==> src/rtl/spi_master_pkg.sv <==
// Shared FSM state type and default sizing for the pixel SPI master.
package spi_master_pkg;

  localparam int DEF_TX_BITS = 24;
  localparam int DEF_RX_BITS = 8;
  localparam int DEF_CLK_DIV = 2;

  typedef enum logic [2:0] {
    ST_IDLE,
    ST_SETUP,
    ST_HIGH,
    ST_LOW,
    ST_GUARD
  } state_t;

endpackage

==> src/rtl/spi_sck_divider.sv <==
// Half-period tick generator: o_tick marks the last clk cycle of each CLK_DIV-long phase.
// Counter restarts on frame acceptance so every frame begins phase-aligned.
module spi_sck_divider
  import spi_master_pkg::*;
#(
  parameter int CLK_DIV = DEF_CLK_DIV
) (
  input  logic i_clk,
  input  logic i_rst,
  input  logic i_restart,
  input  logic i_run,
  output logic o_tick
);

  logic [7:0] r_cnt;

  assign o_tick = i_run && (r_cnt == 8'(CLK_DIV - 1));

  always_ff @(posedge i_clk or posedge i_rst) begin
    if (i_rst) begin
      r_cnt <= '0;
    end else if (i_restart || o_tick) begin
      r_cnt <= '0;
    end else if (i_run) begin
      r_cnt <= r_cnt + 8'd1;
    end
  end

endmodule

==> src/rtl/spi_px_master.sv <==
// Mode-0 SPI master: one TX_BITS frame per accepted pixel, busy CLK_DIV*(2*TX_BITS+2) cycles, no queueing.
// Optional SPI_MASTER_LOOPBACK_EN adds loopback_i, which samples internal MOSI instead of spi_sdi_i.
module spi_px_master
  import spi_master_pkg::*;
#(
  parameter int TX_BITS = DEF_TX_BITS,
  parameter int RX_BITS = DEF_RX_BITS,
  parameter int CLK_DIV = DEF_CLK_DIV
) (
  input  logic               clk_i,
  input  logic               reset_i,
  input  logic [TX_BITS-1:0] tx_px_i,
  input  logic               tx_valid_i,
  output logic               tx_ready_o,
  output logic [RX_BITS-1:0] rx_px_o,
  output logic               rx_valid_o,
  output logic               spi_sck_o,
  output logic               spi_cs_o,
  output logic               spi_sdo_o,
`ifdef SPI_MASTER_LOOPBACK_EN
  input  logic               loopback_i,
`endif
  input  logic               spi_sdi_i
);

  localparam int BW = (TX_BITS > 1) ? $clog2(TX_BITS) : 1;

  state_t             r_state;
  state_t             w_state_nx;
  logic [BW-1:0]      r_bit;
  logic [TX_BITS-1:0] r_tx;
  logic [RX_BITS-1:0] r_rx;
  logic [RX_BITS-1:0] r_rx_px;
  logic               r_rx_vld;
  logic               w_tick;
  logic               w_accept;
  logic               w_last;
  logic               w_enter_high;
  logic               w_enter_low;
  logic               w_enter_guard;
  logic               w_miso;

  spi_sck_divider #(.CLK_DIV(CLK_DIV)) u_div (
    .i_clk     (clk_i),
    .i_rst     (reset_i),
    .i_restart (w_accept),
    .i_run     (r_state != ST_IDLE),
    .o_tick    (w_tick)
  );

  assign w_accept      = (r_state == ST_IDLE) && tx_valid_i;
  assign w_last        = (r_bit == BW'(TX_BITS - 1));
  assign w_enter_high  = (w_state_nx == ST_HIGH) && (r_state != ST_HIGH);
  assign w_enter_low   = (w_state_nx == ST_LOW) && (r_state != ST_LOW);
  assign w_enter_guard = (w_state_nx == ST_GUARD) && (r_state != ST_GUARD);

`ifdef SPI_MASTER_LOOPBACK_EN
  assign w_miso = loopback_i ? r_tx[TX_BITS-1] : spi_sdi_i;
`else
  assign w_miso = spi_sdi_i;
`endif

  always_comb begin
    w_state_nx = r_state;
    tx_ready_o = 1'b0;
    spi_sck_o  = 1'b0;
    spi_cs_o   = 1'b0;
    unique case (r_state)
      ST_IDLE: begin
        tx_ready_o = 1'b1;
        spi_cs_o   = 1'b1;
        if (tx_valid_i) w_state_nx = ST_SETUP;
      end
      ST_SETUP: if (w_tick) w_state_nx = ST_HIGH;
      ST_HIGH: begin
        spi_sck_o = 1'b1;
        if (w_tick) w_state_nx = ST_LOW;
      end
      ST_LOW:   if (w_tick) w_state_nx = w_last ? ST_GUARD : ST_HIGH;
      ST_GUARD: begin
        spi_cs_o = 1'b1;
        if (w_tick) w_state_nx = ST_IDLE;
      end
      default: begin
        spi_cs_o   = 1'b1;
        w_state_nx = ST_IDLE;
      end
    endcase
  end

  // MOSI is the MSB of the shift register, forced low whenever the slave is deselected.
  assign spi_sdo_o  = !spi_cs_o && r_tx[TX_BITS-1];
  assign rx_px_o    = r_rx_px;
  assign rx_valid_o = r_rx_vld;

  always_ff @(posedge clk_i or posedge reset_i) begin
    if (reset_i) begin
      r_state  <= ST_IDLE;
      r_bit    <= '0;
      r_tx     <= '0;
      r_rx     <= '0;
      r_rx_px  <= '0;
      r_rx_vld <= 1'b0;
    end else begin
      r_state  <= w_state_nx;
      r_rx_vld <= w_enter_guard;
      if (w_accept) begin
        r_tx  <= tx_px_i;
        r_bit <= '0;
      end else begin
        if (w_enter_low) r_tx <= {r_tx[TX_BITS-2:0], 1'b0};
        if (w_enter_high && (r_state == ST_LOW)) r_bit <= r_bit + BW'(1);
      end
      if (w_enter_high) r_rx <= {r_rx[RX_BITS-2:0], w_miso};
      if (w_enter_guard) r_rx_px <= r_rx;
    end
  end

endmodule

==> config.mk <==
export PLATFORM = asap7
export DESIGN_NAME = spi_px_master
export DESIGN_NICKNAME = d
export VERILOG_FILES = /design/src/rtl/spi_master_pkg.sv /design/src/rtl/spi_sck_divider.sv /design/src/rtl/spi_px_master.sv
export SDC_FILE = /design/constraint.sdc
export NUM_CORES = 1
export LEC_CHECK = 0
export ABC_AREA = 0
export BUFFER_PORTS_ARGS = -buffer_cell BUFx2_ASAP7_75t_R
export CAP_MARGIN = 0
export CORE_ASPECT_RATIO = 1.2
export CORE_UTILIZATION = 30
export CORNER = BC
export DETAILED_ROUTE_END_ITERATION = 8
export PLACE_DENSITY_LB_ADDON = 0.05
export SLEW_MARGIN = 20
export SYNTH_ARGS = -nofsm -noshare
export SYNTH_HDL_FRONTEND = slang
export SYNTH_SLANG_ARGS = --single-unit
==> constraint.sdc <==
# times in ps, capacitances in fF
create_clock -name clk_i -period 220 [get_ports clk_i]
set_input_delay 11 -clock clk_i [delete_from_list [all_inputs] [get_ports clk_i]]
set_output_delay 11 -clock clk_i [all_outputs]
set_load 0.5 [all_outputs]
# Word-level counts from Yosys, hierarchy flattened
# Index checks and enable logic that the tools add are counted.
# word_totals
regBits,57
out_inout_bits,13
input_bits,28
word_cells,51
# op_classes
n_reduce_logical,14
addsub,2
eq_ne,12
mux,16
# ops
cell,count
24-bit 2-to-1 mux,2
3-bit 2-to-1 mux,6
8-bit 2-to-1 mux,2
3-bit one-hot mux with 5 select lines,1
"3-bit by 2-bit == test with 1-bit output, second input constant",4
5-bit 2-to-1 mux,2
"8-bit by 1-bit adder with 8-bit output, second input constant",1
"8-bit by 1-bit == test with 1-bit output, second input constant",1
1-bit logical AND,7
"3-bit == test, second input constant",2
"3-bit by 2-bit inequality test with 1-bit output, second input constant",2
2-bit nonzero test,3
"5-bit by 1-bit adder with 5-bit output, second input constant",1
"5-bit == test, second input constant",1
"3-bit by 1-bit == test with 1-bit output, second input constant",1
3-bit zero test,1
1-bit 2-to-1 mux,3
"3-bit inequality test, second input constant",1
3-bit nonzero test,1
3-bit OR reduction,1
1-bit logical OR,1

# Longest topological paths before layout
# Gate-level depths: netlist of the first run.
# logic_depth
ltp_word,9
ltp_mapped,9
mapped_depth_nobuf,7

# By module
# From an unflattened synthesis of the first run, not the netlist that was laid out.
# hier_totals
hier_cells,320
hier_area_um2,44.892
# modules_own_cells
module,n_inst,cells_each,seq_area_each_um2,area_each_um2
spi_px_master,1,279,18.575,38.622
spi_sck_divider,1,41,3.033,6.269

# Worst setup path after synthesis of the first run
# Ideal clock, no wire load.
# synth_path
kind,register -> register
startpoint,register r_state[1]
endpoint,"register r_rx_px[0], in the netlist rx_px_o[0]"
t_required_ps,205.4
path_stages_with_launch,9
t_arrival_ps,199.1
setup_time_ps,14.6
period_less_slack_ps,213.7
n_path_buf,1
path_slack_ps,6.3
path_cell_list,DFFASRHQNx1 > INVx2 > OR3x2 > INVx4 > OR4x2 > OR4x1 > BUFx6f > NAND2x1 > OA21x2
# synth_between
elab_chain_len,6
word_cells_on_any_way,16
classes_between,eq/ne (6); mux (6); reduce/logical (4)
# synth_lines
item,line,source
"start, declared",spi_px_master.sv:28,state_t r_state;
"start signal, assigned",spi_px_master.sv:105,r_state <= w_state_nx;
3-bit nonzero test,spi_px_master.sv:47,".i_run (r_state != ST_IDLE),"
1-bit logical AND,spi_sck_divider.sv:17,assign o_tick = i_run && (r_cnt == 8'(CLK_DIV - 1));
3-bit 2-to-1 mux (on tied branches),n/a,
3-bit one-hot mux with 5 select lines,spi_px_master.sv:68,unique case (r_state)
3-bit == test,spi_px_master.sv:55,assign w_enter_guard = (w_state_nx == ST_GUARD) && (r_state != ST_GUARD);
1-bit logical AND (*),spi_px_master.sv:55,
"end signal, assigned",spi_px_master.sv:115,if (w_enter_guard) r_rx_px <= r_rx;
"end, declared",spi_px_master.sv:33,logic [RX_BITS-1:0] r_rx_px;
# Every way passes the cells marked *; elsewhere a longest branch is shown, timed or not.
# A chain may end at the register's enable or synchronous reset.

# Worst setup path after layout of the first run
# layout_path
startpoint,register r_state[0]
endpoint,"register r_rx_px[4], in the netlist rx_px_o[4]"
# Same word-level chain as after synthesis.

==> impl_metrics.env, run 1 <==
export IMPL_status="finished, final reports clean"
export IMPL_fill_cells=740
export IMPL_cts_path_max_buffers=2
export IMPL_routedLengthm2_um=347
export IMPL_seqCellArea_sq_um=21.61
export IMPL_period_minus_slack_ps=211.0
export IMPL_layout_drive_gt1_share_pct=36.11
export IMPL_sequentialPowerShare_pct=35.1
export IMPL_max_slew_margin_pct=57.91
export IMPL_power_share_clock_pct=22.5
export IMPL_initial_core_util_pct=30.65
export IMPL_synth_cell_types=30
export IMPL_hold_path_class="in -> async"
export IMPL_cts_tree="built"
export IMPL_grt_util_all_layers_pct=5.720
export IMPL_p_per_area_mw_per_mm2=30380
export IMPL_grt_first_pass_wirelength_mm=1.439
export IMPL_crit_type="reg -> reg"
export IMPL_hpwl_um=600.3
export IMPL_antenna_cells=0
export IMPL_drv_cap=0
export IMPL_nNetsFinal=455
export IMPL_hold_viol=0
export IMPL_std_cell_rows=48
export IMPL_cpLargestDelayFamily="simple AND/OR/NAND/NOR gates"
export IMPL_dr_wl_m3_um=417
export IMPL_required_ps=251
export IMPL_p_sw_share_pct=37.79
export IMPL_synthCells=286
export IMPL_syn_to_final_growth_pct=29.80
export IMPL_cts_root_buffer_cell="BUFx4"
export IMPL_htree_levels=3
export IMPL_drt_wirelength_per_cell_um=1.612
export IMPL_cp_max_fo=9
export IMPL_ys_seq_area_share_pct=49.61
export IMPL_ios=41
export IMPL_slowest_stage="DFFASRHQNx1"
export IMPL_final_antenna_net_count=0
export IMPL_crit_buf_inv=3
export IMPL_core_sq_um=142.1
export IMPL_gp_congestion=0.5176
export IMPL_worst_path_largest_cell_delay_ps=47
export IMPL_first_iter_violations=56
export IMPL_avgSynthCellArea_sq_um=0.1523
export IMPL_cts_buffers=9
export IMPL_grt_max_degree=58
export IMPL_grt_pass1_vias=3076
export IMPL_arrival_ps=242
export IMPL_drt_drc_violations_left=0
export IMPL_slew_viol_final=0
export IMPL_cp_start_kind="flop"
export IMPL_viasPerCell=5.902
export IMPL_vias=3116
export IMPL_whs_ps=2.091
export IMPL_final_common_cell="BUFx2"
export IMPL_fmax_mhz=4740
export IMPL_clock_sinks=57
export IMPL_synth_cell_area_sq_um=43.55
export IMPL_finalCoreUtilization_pct=39.79
export IMPL_clk_pin_slew_ps=15
export IMPL_grt_overflow=0
export IMPL_leakage_uw=0.02969
export IMPL_clk_latency_ps=45
export IMPL_die_w_um=13.00
export IMPL_p_switching_uw=649.0
export IMPL_setup_viol=0
export IMPL_yosys_warnings=1
export IMPL_critPathCaptureType="flop"
export IMPL_fin_skew_ps=2.669
export IMPL_multi_input_area_sq_um=19.09
export IMPL_p_comb_share_pct=42.4
export IMPL_grt_setup_unrepaired="false"
export IMPL_die_area_sq_um=197.5
export IMPL_wl_m4_um=52
export IMPL_p_int_uw=1068
export IMPL_tightestPinTransition_ps=134.7
export IMPL_vdd_ir_drop_max_mv=8.136
export IMPL_path_cells="INVx2 -> OR3x2 -> INVx4 -> OR4x2 -> OR4x1 -> BUFx6f -> AND2x4 -> AOI21x1"
export IMPL_portBuffers=40
export IMPL_dr_pass1_iters=3
export IMPL_finalCritPeriodShare_pct=95.90
export IMPL_final_cell_mix="BUFx2 (70), DFFASRHQNx1 (57), TIEHIx1 (57)"
export IMPL_wl_um=851
export IMPL_tns_ps=0
export IMPL_die_y_um=15.20
export IMPL_ys_seq_elements=57
power by group through the flow:
stage	Clock (uW)	Combinational (uW)	Sequential [uW]
finish	386	729	603
global route	408	772	611
CTS	394	728	604
detailed placement	0	711	613
global placement	0	711	612
floorplan	0	589	610
what timing repair did:
action / 4_1_cts / 5_1_grt
gates resized for setup: 0 / 2
endpoints found under the setup margin: 0 / 9
hold buffers: 29 / 1
hold endpoints to repair: 30 / 1
setup buffers: 0 / 1
cell families (layout without fill, tap and decap cells):
logic type / count (synthesis) / count (layout) / synth area share, %
AOI/OAI and AO/OA: 87 / 87 / 22.56
DFF: 57 / 57 / 49.61
other: 1 / 57 / 0.1004
xor gates and xnor gates: 1 / 1 / 0.3683
and+or+nand+nor: 94 / 94 / 20.86
buffers and inverters: 46 / 136 / 6.495
cell type report:
class / count / share of cell area, %
multi-input cells: 182 / 33.76
clock buffers: 14 / 3.482
tie cells: 57 / 4.411
clock inverters: 2 / 0.3095
flip-flops and latches: 57 / 38.23
inverters: 31 / 2.579
repair buffers: 89 / 12.28
well taps: 96 / 4.952
flip-flops by register name (all words and copies together), names as in the netlist:
signal       count
r_state          3
rx_px_o          8
rx_valid_o       1
u_div.r_cnt      8
r_tx            24
r_rx             8
r_bit            5
metal layers:
layer | GRT usage [%] | share of wire (%)
M7 | 0 | 0
M6 | 0 | 0
M5 | 2.368 | 3.9
M4 | 2.122 | 6.1
M3 | 10.70 | 49
M2 | 12.99 | 41
worst register-to-register path, delay by kind of cell (launching register included):
family          cells  stage delay, ps
compound gates      1               8
simple gates        4             103
flops               1              47
buf+inv             3              39
cells in the mapped netlist, drive strengths merged:
master | instances | area (sq um)
AND3 | 18 | 1.575
AND2 | 11 | 1.429
OA21 | 4 | 0.4082
OR4 | 7 | 0.7290
AO32 | 5 | 0.5832
TIEHI | 1 | 0.04374
NOR2 | 5 | 0.4957
OR2 | 3 | 0.2624
OR3 | 9 | 0.8019
NOR3 | 1 | 0.1604
BUF | 15 | 1.385
NAND2 | 31 | 2.712
AO31 | 1 | 0.2333
OA211 | 23 | 2.683
DFFASRHQN | 57 | 21.61
AOI21 | 39 | 4.549
XNOR2 | 1 | 0.1604
AO221 | 1 | 0.1458
AO21 | 14 | 1.225
INV | 31 | 1.443
AND4 | 9 | 0.9185
stage by stage:
step / cells / setup slack (ps) / instance area [sq um] / total power, uW
global placement: 481 / 11.26 / 52.08 / 1323
floorplan: 342 / 6.293 / 46.00 / 1199
detailed placement: 481 / 8.701 / 52.08 / 1324
finish: 528 / 9.030 / 56.53 / 1717
CTS: 526 / 5.206 / 56.34 / 1726
global route: 528 / 1.899 / 56.53 / 1792
final timing paths:
kind,from,end,slack [ps],cells past startpoint
max reg2reg,r_state[0],rx_px_o[4],9,8
min,reset_i,rx_valid_o,2,3
max,r_state[0],rx_px_o[4],9,8
min reg2reg,r_tx[16],r_tx[16],38,1
min in group clk_i,spi_sdi_i,r_rx[0],4,4
max in group asynchronous,reset_i,u_div.r_cnt[4],186,3
Power figures use the tool's default switching activity.
==> inputs of run 2 (changes only) <==
CORE_UTILIZATION = 45   (was 30)
CTS_CLUSTER_DIAMETER = 50   (was default)
SYNTH_HIERARCHICAL = 1   (was default)
SYNTH_MINIMUM_KEEP_SIZE = 0   (was default)
==> run 2 against run 1 <==
Net effect:
- sequential share of layout area rose by 0.19 points
- core utilization increased by 18 points
- fmax decreased by 2.8%
- clock power decreased by 11%
- flip-flop and latch count unchanged
- synthesized cell count up 12%
- die area shrank 27%
- wire length is 8.8% lower
- worst hold slack gained 0.42 ps
- largest cell class unchanged
==> impl_metrics.env, run 2 <==
export IMPL_largest_register="r_tx"
export IMPL_max_slew_margin_pct=58.43
export IMPL_rr_worst_depth=8
export IMPL_synth_cell_area_sq_um=44.89
export IMPL_std_cell_rows=40
export IMPL_final_antenna_net_count=0
export IMPL_synth_most_common_cell="DFFASRHQNx1"
export IMPL_core_sq_um=97.98
export IMPL_synthCells=320
export IMPL_design_area_sq_um=56.25
export IMPL_final_cells=527
export IMPL_cts_path_max_buffers=2
export IMPL_wl_um=776
export IMPL_synthTopCellsByArea="DFFASRHQNx1 (48%), OA21x2 (7.7%), OR3x1 (6.0%)"
export IMPL_finalCritPeriodShare_pct=98.68
export IMPL_die_area_sq_um=143.9
export IMPL_fin_skew_ps=2.824
export IMPL_viasPerCell=5.992
export IMPL_avgSynthCellArea_sq_um=0.1403
export IMPL_nNetsFinal=470
export IMPL_power_uw=1784
export IMPL_whs_path_depth=4
export IMPL_cts_tree="built"
export IMPL_portBuffers=40
export IMPL_worst_path_largest_cell_delay_ps=45
export IMPL_synth_top_cell_area_share_pct=48.13
export IMPL_hold_viol=0
export IMPL_hold_path_startpoint="tx_px_i[0]"
export IMPL_ys_seq_elements=57
export IMPL_grt_util_all_layers_pct=7.199
export IMPL_setup_viol=0
export IMPL_p_per_area_mw_per_mm2=31710
export IMPL_routedLengthm2_um=308
export IMPL_worstReg2RegEnd="r_rx[0]"
export IMPL_fill_cells=565
export IMPL_critPathCaptureType="flop"
export IMPL_layout_drive_gt1_share_pct=38.03
export IMPL_synth_flop_cell="DFFASRHQNx1"
export IMPL_path_cells="AND3x4 -> INVx3 -> AND4x2 -> BUFx3 -> AND3x2 -> BUFx6f -> AO21x1 -> OA21x2"
export IMPL_drt_wirelength_per_cell_um=1.472
export IMPL_crit_buf_inv=3
export IMPL_synth_cell_types=29
export IMPL_wl_m4_um=56
export IMPL_async_flop_share_pct=100.0
export IMPL_drt_drc_violations_left=0
export IMPL_fmax_mhz=4606
export IMPL_antenna_cells=0
export IMPL_slowest_stage="DFFASRHQNx1"
export IMPL_r2r_start="r_state[1]"
export IMPL_grt_first_pass_wirelength_mm=1.338
export IMPL_cts_buffers=9
export IMPL_leakage_uw=0.03028
export IMPL_grt_max_degree=54
export IMPL_final_cell_mix="DFFASRHQNx1 (57), TIEHIx1 (57), BUFx2 (50)"
export IMPL_tightestPinTransition_ps=133.0
export IMPL_vias=3158
export IMPL_die_w_um=11.12
export IMPL_period_minus_slack_ps=217.1
export IMPL_clk_latency_ps=45
export IMPL_drv_cap=0
export IMPL_crit_type="reg -> reg"
export IMPL_vdd_ir_drop_max_mv=7.416
export IMPL_tns_ps=0
export IMPL_hpwl_um=534.2
export IMPL_cts_root_buffer_cell="BUFx4"
export IMPL_place_inst=502
export IMPL_htree_levels=3
export IMPL_ys_seq_area_share_pct=48.13
export IMPL_dr_wl_m3_um=382
export IMPL_first_iter_violations=42
export IMPL_dr_pass1_iters=3
export IMPL_die_y_um=12.94
export IMPL_synth_common_cells="DFFASRHQNx1 (57), INVx1 (45), OA21x2 (34), OR3x1 (31), AO21x1 (28)"
export IMPL_required_ps=252
export IMPL_dpl_cell_area_sq_um=53.65
export IMPL_ios=41
export IMPL_grt_setup_unrepaired="true"
export IMPL_initial_core_util_pct=45.82
export IMPL_crit_cells=8
export IMPL_grt_overflow=0
export IMPL_largest_register_ffs=24
export IMPL_gp_congestion=0.5354
export IMPL_status="finished, final reports clean"
export IMPL_arrival_ps=249
export IMPL_slew_viol_final=0
export IMPL_yosys_warnings=33
export IMPL_syn_to_final_growth_pct=25.30
export IMPL_cp_max_fo=8
export IMPL_whs_endpoint="r_tx[0]"
export IMPL_yosysTopAreaCell="DFFASRHQNx1"
export IMPL_clock_sinks=57
export IMPL_clk_pin_slew_ps=14
export IMPL_grt_pass1_vias=3082
export IMPL_cpLargestDelayFamily="simple AND/OR/NAND/NOR gates"
export IMPL_cp_start_kind="flop"
export IMPL_r2r_setup_slack_ps=3
export IMPL_hold_path_class="in -> reg"
-- run 2: how the worst max path moves through the flow --
stage | start | end | slack, ps
floorplan | r_state[1] | r_rx[0] | -25
global placement | r_state[1] | r_rx[0] | 5
detailed placement | r_state[1] | r_rx[0] | 2
CTS | r_state[1] | r_rx[0] | 0.5
global route | r_state[1] | r_rx[5] | -0.8
finish | r_state[1] | r_rx[0] | 3
-- run 2: through the flow --
stage,worst slack (ps),util (%),hold WS [ps]
after floorplan,-24.73,-,8.268
after global placement,5.426,54.76,22.68
after detailed placement,2.380,54.76,22.86
after CTS,0.4926,57.29,1.610
after global routing,-0.7767,57.41,0.3998
final,2.896,57.41,2.513
-- run 2: worst min-delay path, cell delays in order --
cell	delay, ps
BUFx2	10
BUFx2	12
BUFx2	12
OA21x2	15
-- run 2: logic make-up after synthesis --
logic type / Yosys count / share of synthesized area [%]
flops: 57 / 48.13
buf+inv: 64 / 8.249
compound gates: 86 / 19.55
other cells: 2 / 0.1949
xor+xnor: 4 / 1.429
simple gates: 107 / 22.44
-- run 2: final cells by class --
type                            instances  area, sq um  area share, %
Sequential cell                        57        21.61          38.41
Multi-Input combinational cell        197        19.67          34.97
Timing Repair Buffer                   74        6.182          10.99
Tie cell                               57        2.493          4.432
Tap cell                               80        2.333          4.147
Inverter                               46        2.070          3.681
Clock buffer                           15        1.823          3.240
Clock inverter                          1      0.07290         0.1296
-- run 2: per-layer routing --
metal | track usage (%) | share of wire [%] | vias to the layer above
M7 | 0 | 0 | -
M6 | 0 | 0 | 0
M5 | 3.433 | 3.7 | 0
M4 | 2.351 | 7.2 | 29
M3 | 14.01 | 49 | 133
M2 | 15.76 | 40 | 1741
M1 | - | - | 1255
-- run 2: what timing repair did --
| item | CTS | global route |
|---|---|---|
| setup buffers | 0 | 1 |
| endpoints found under the hold margin | 11 | 0 |
| resized for setup | 0 | 2 |
| hold buffers | 8 | 0 |
| setup endpoints to repair | 0 | 12 |
-- run 2: report_power, final --
| group | internal, uW | total (uW) | switching (uW) |
|---|---|---|---|
| Clock | 202 | 344 | 142 |
| Combinational | 441 | 787 | 346 |
| Sequential | 569 | 653 | 84.1 |
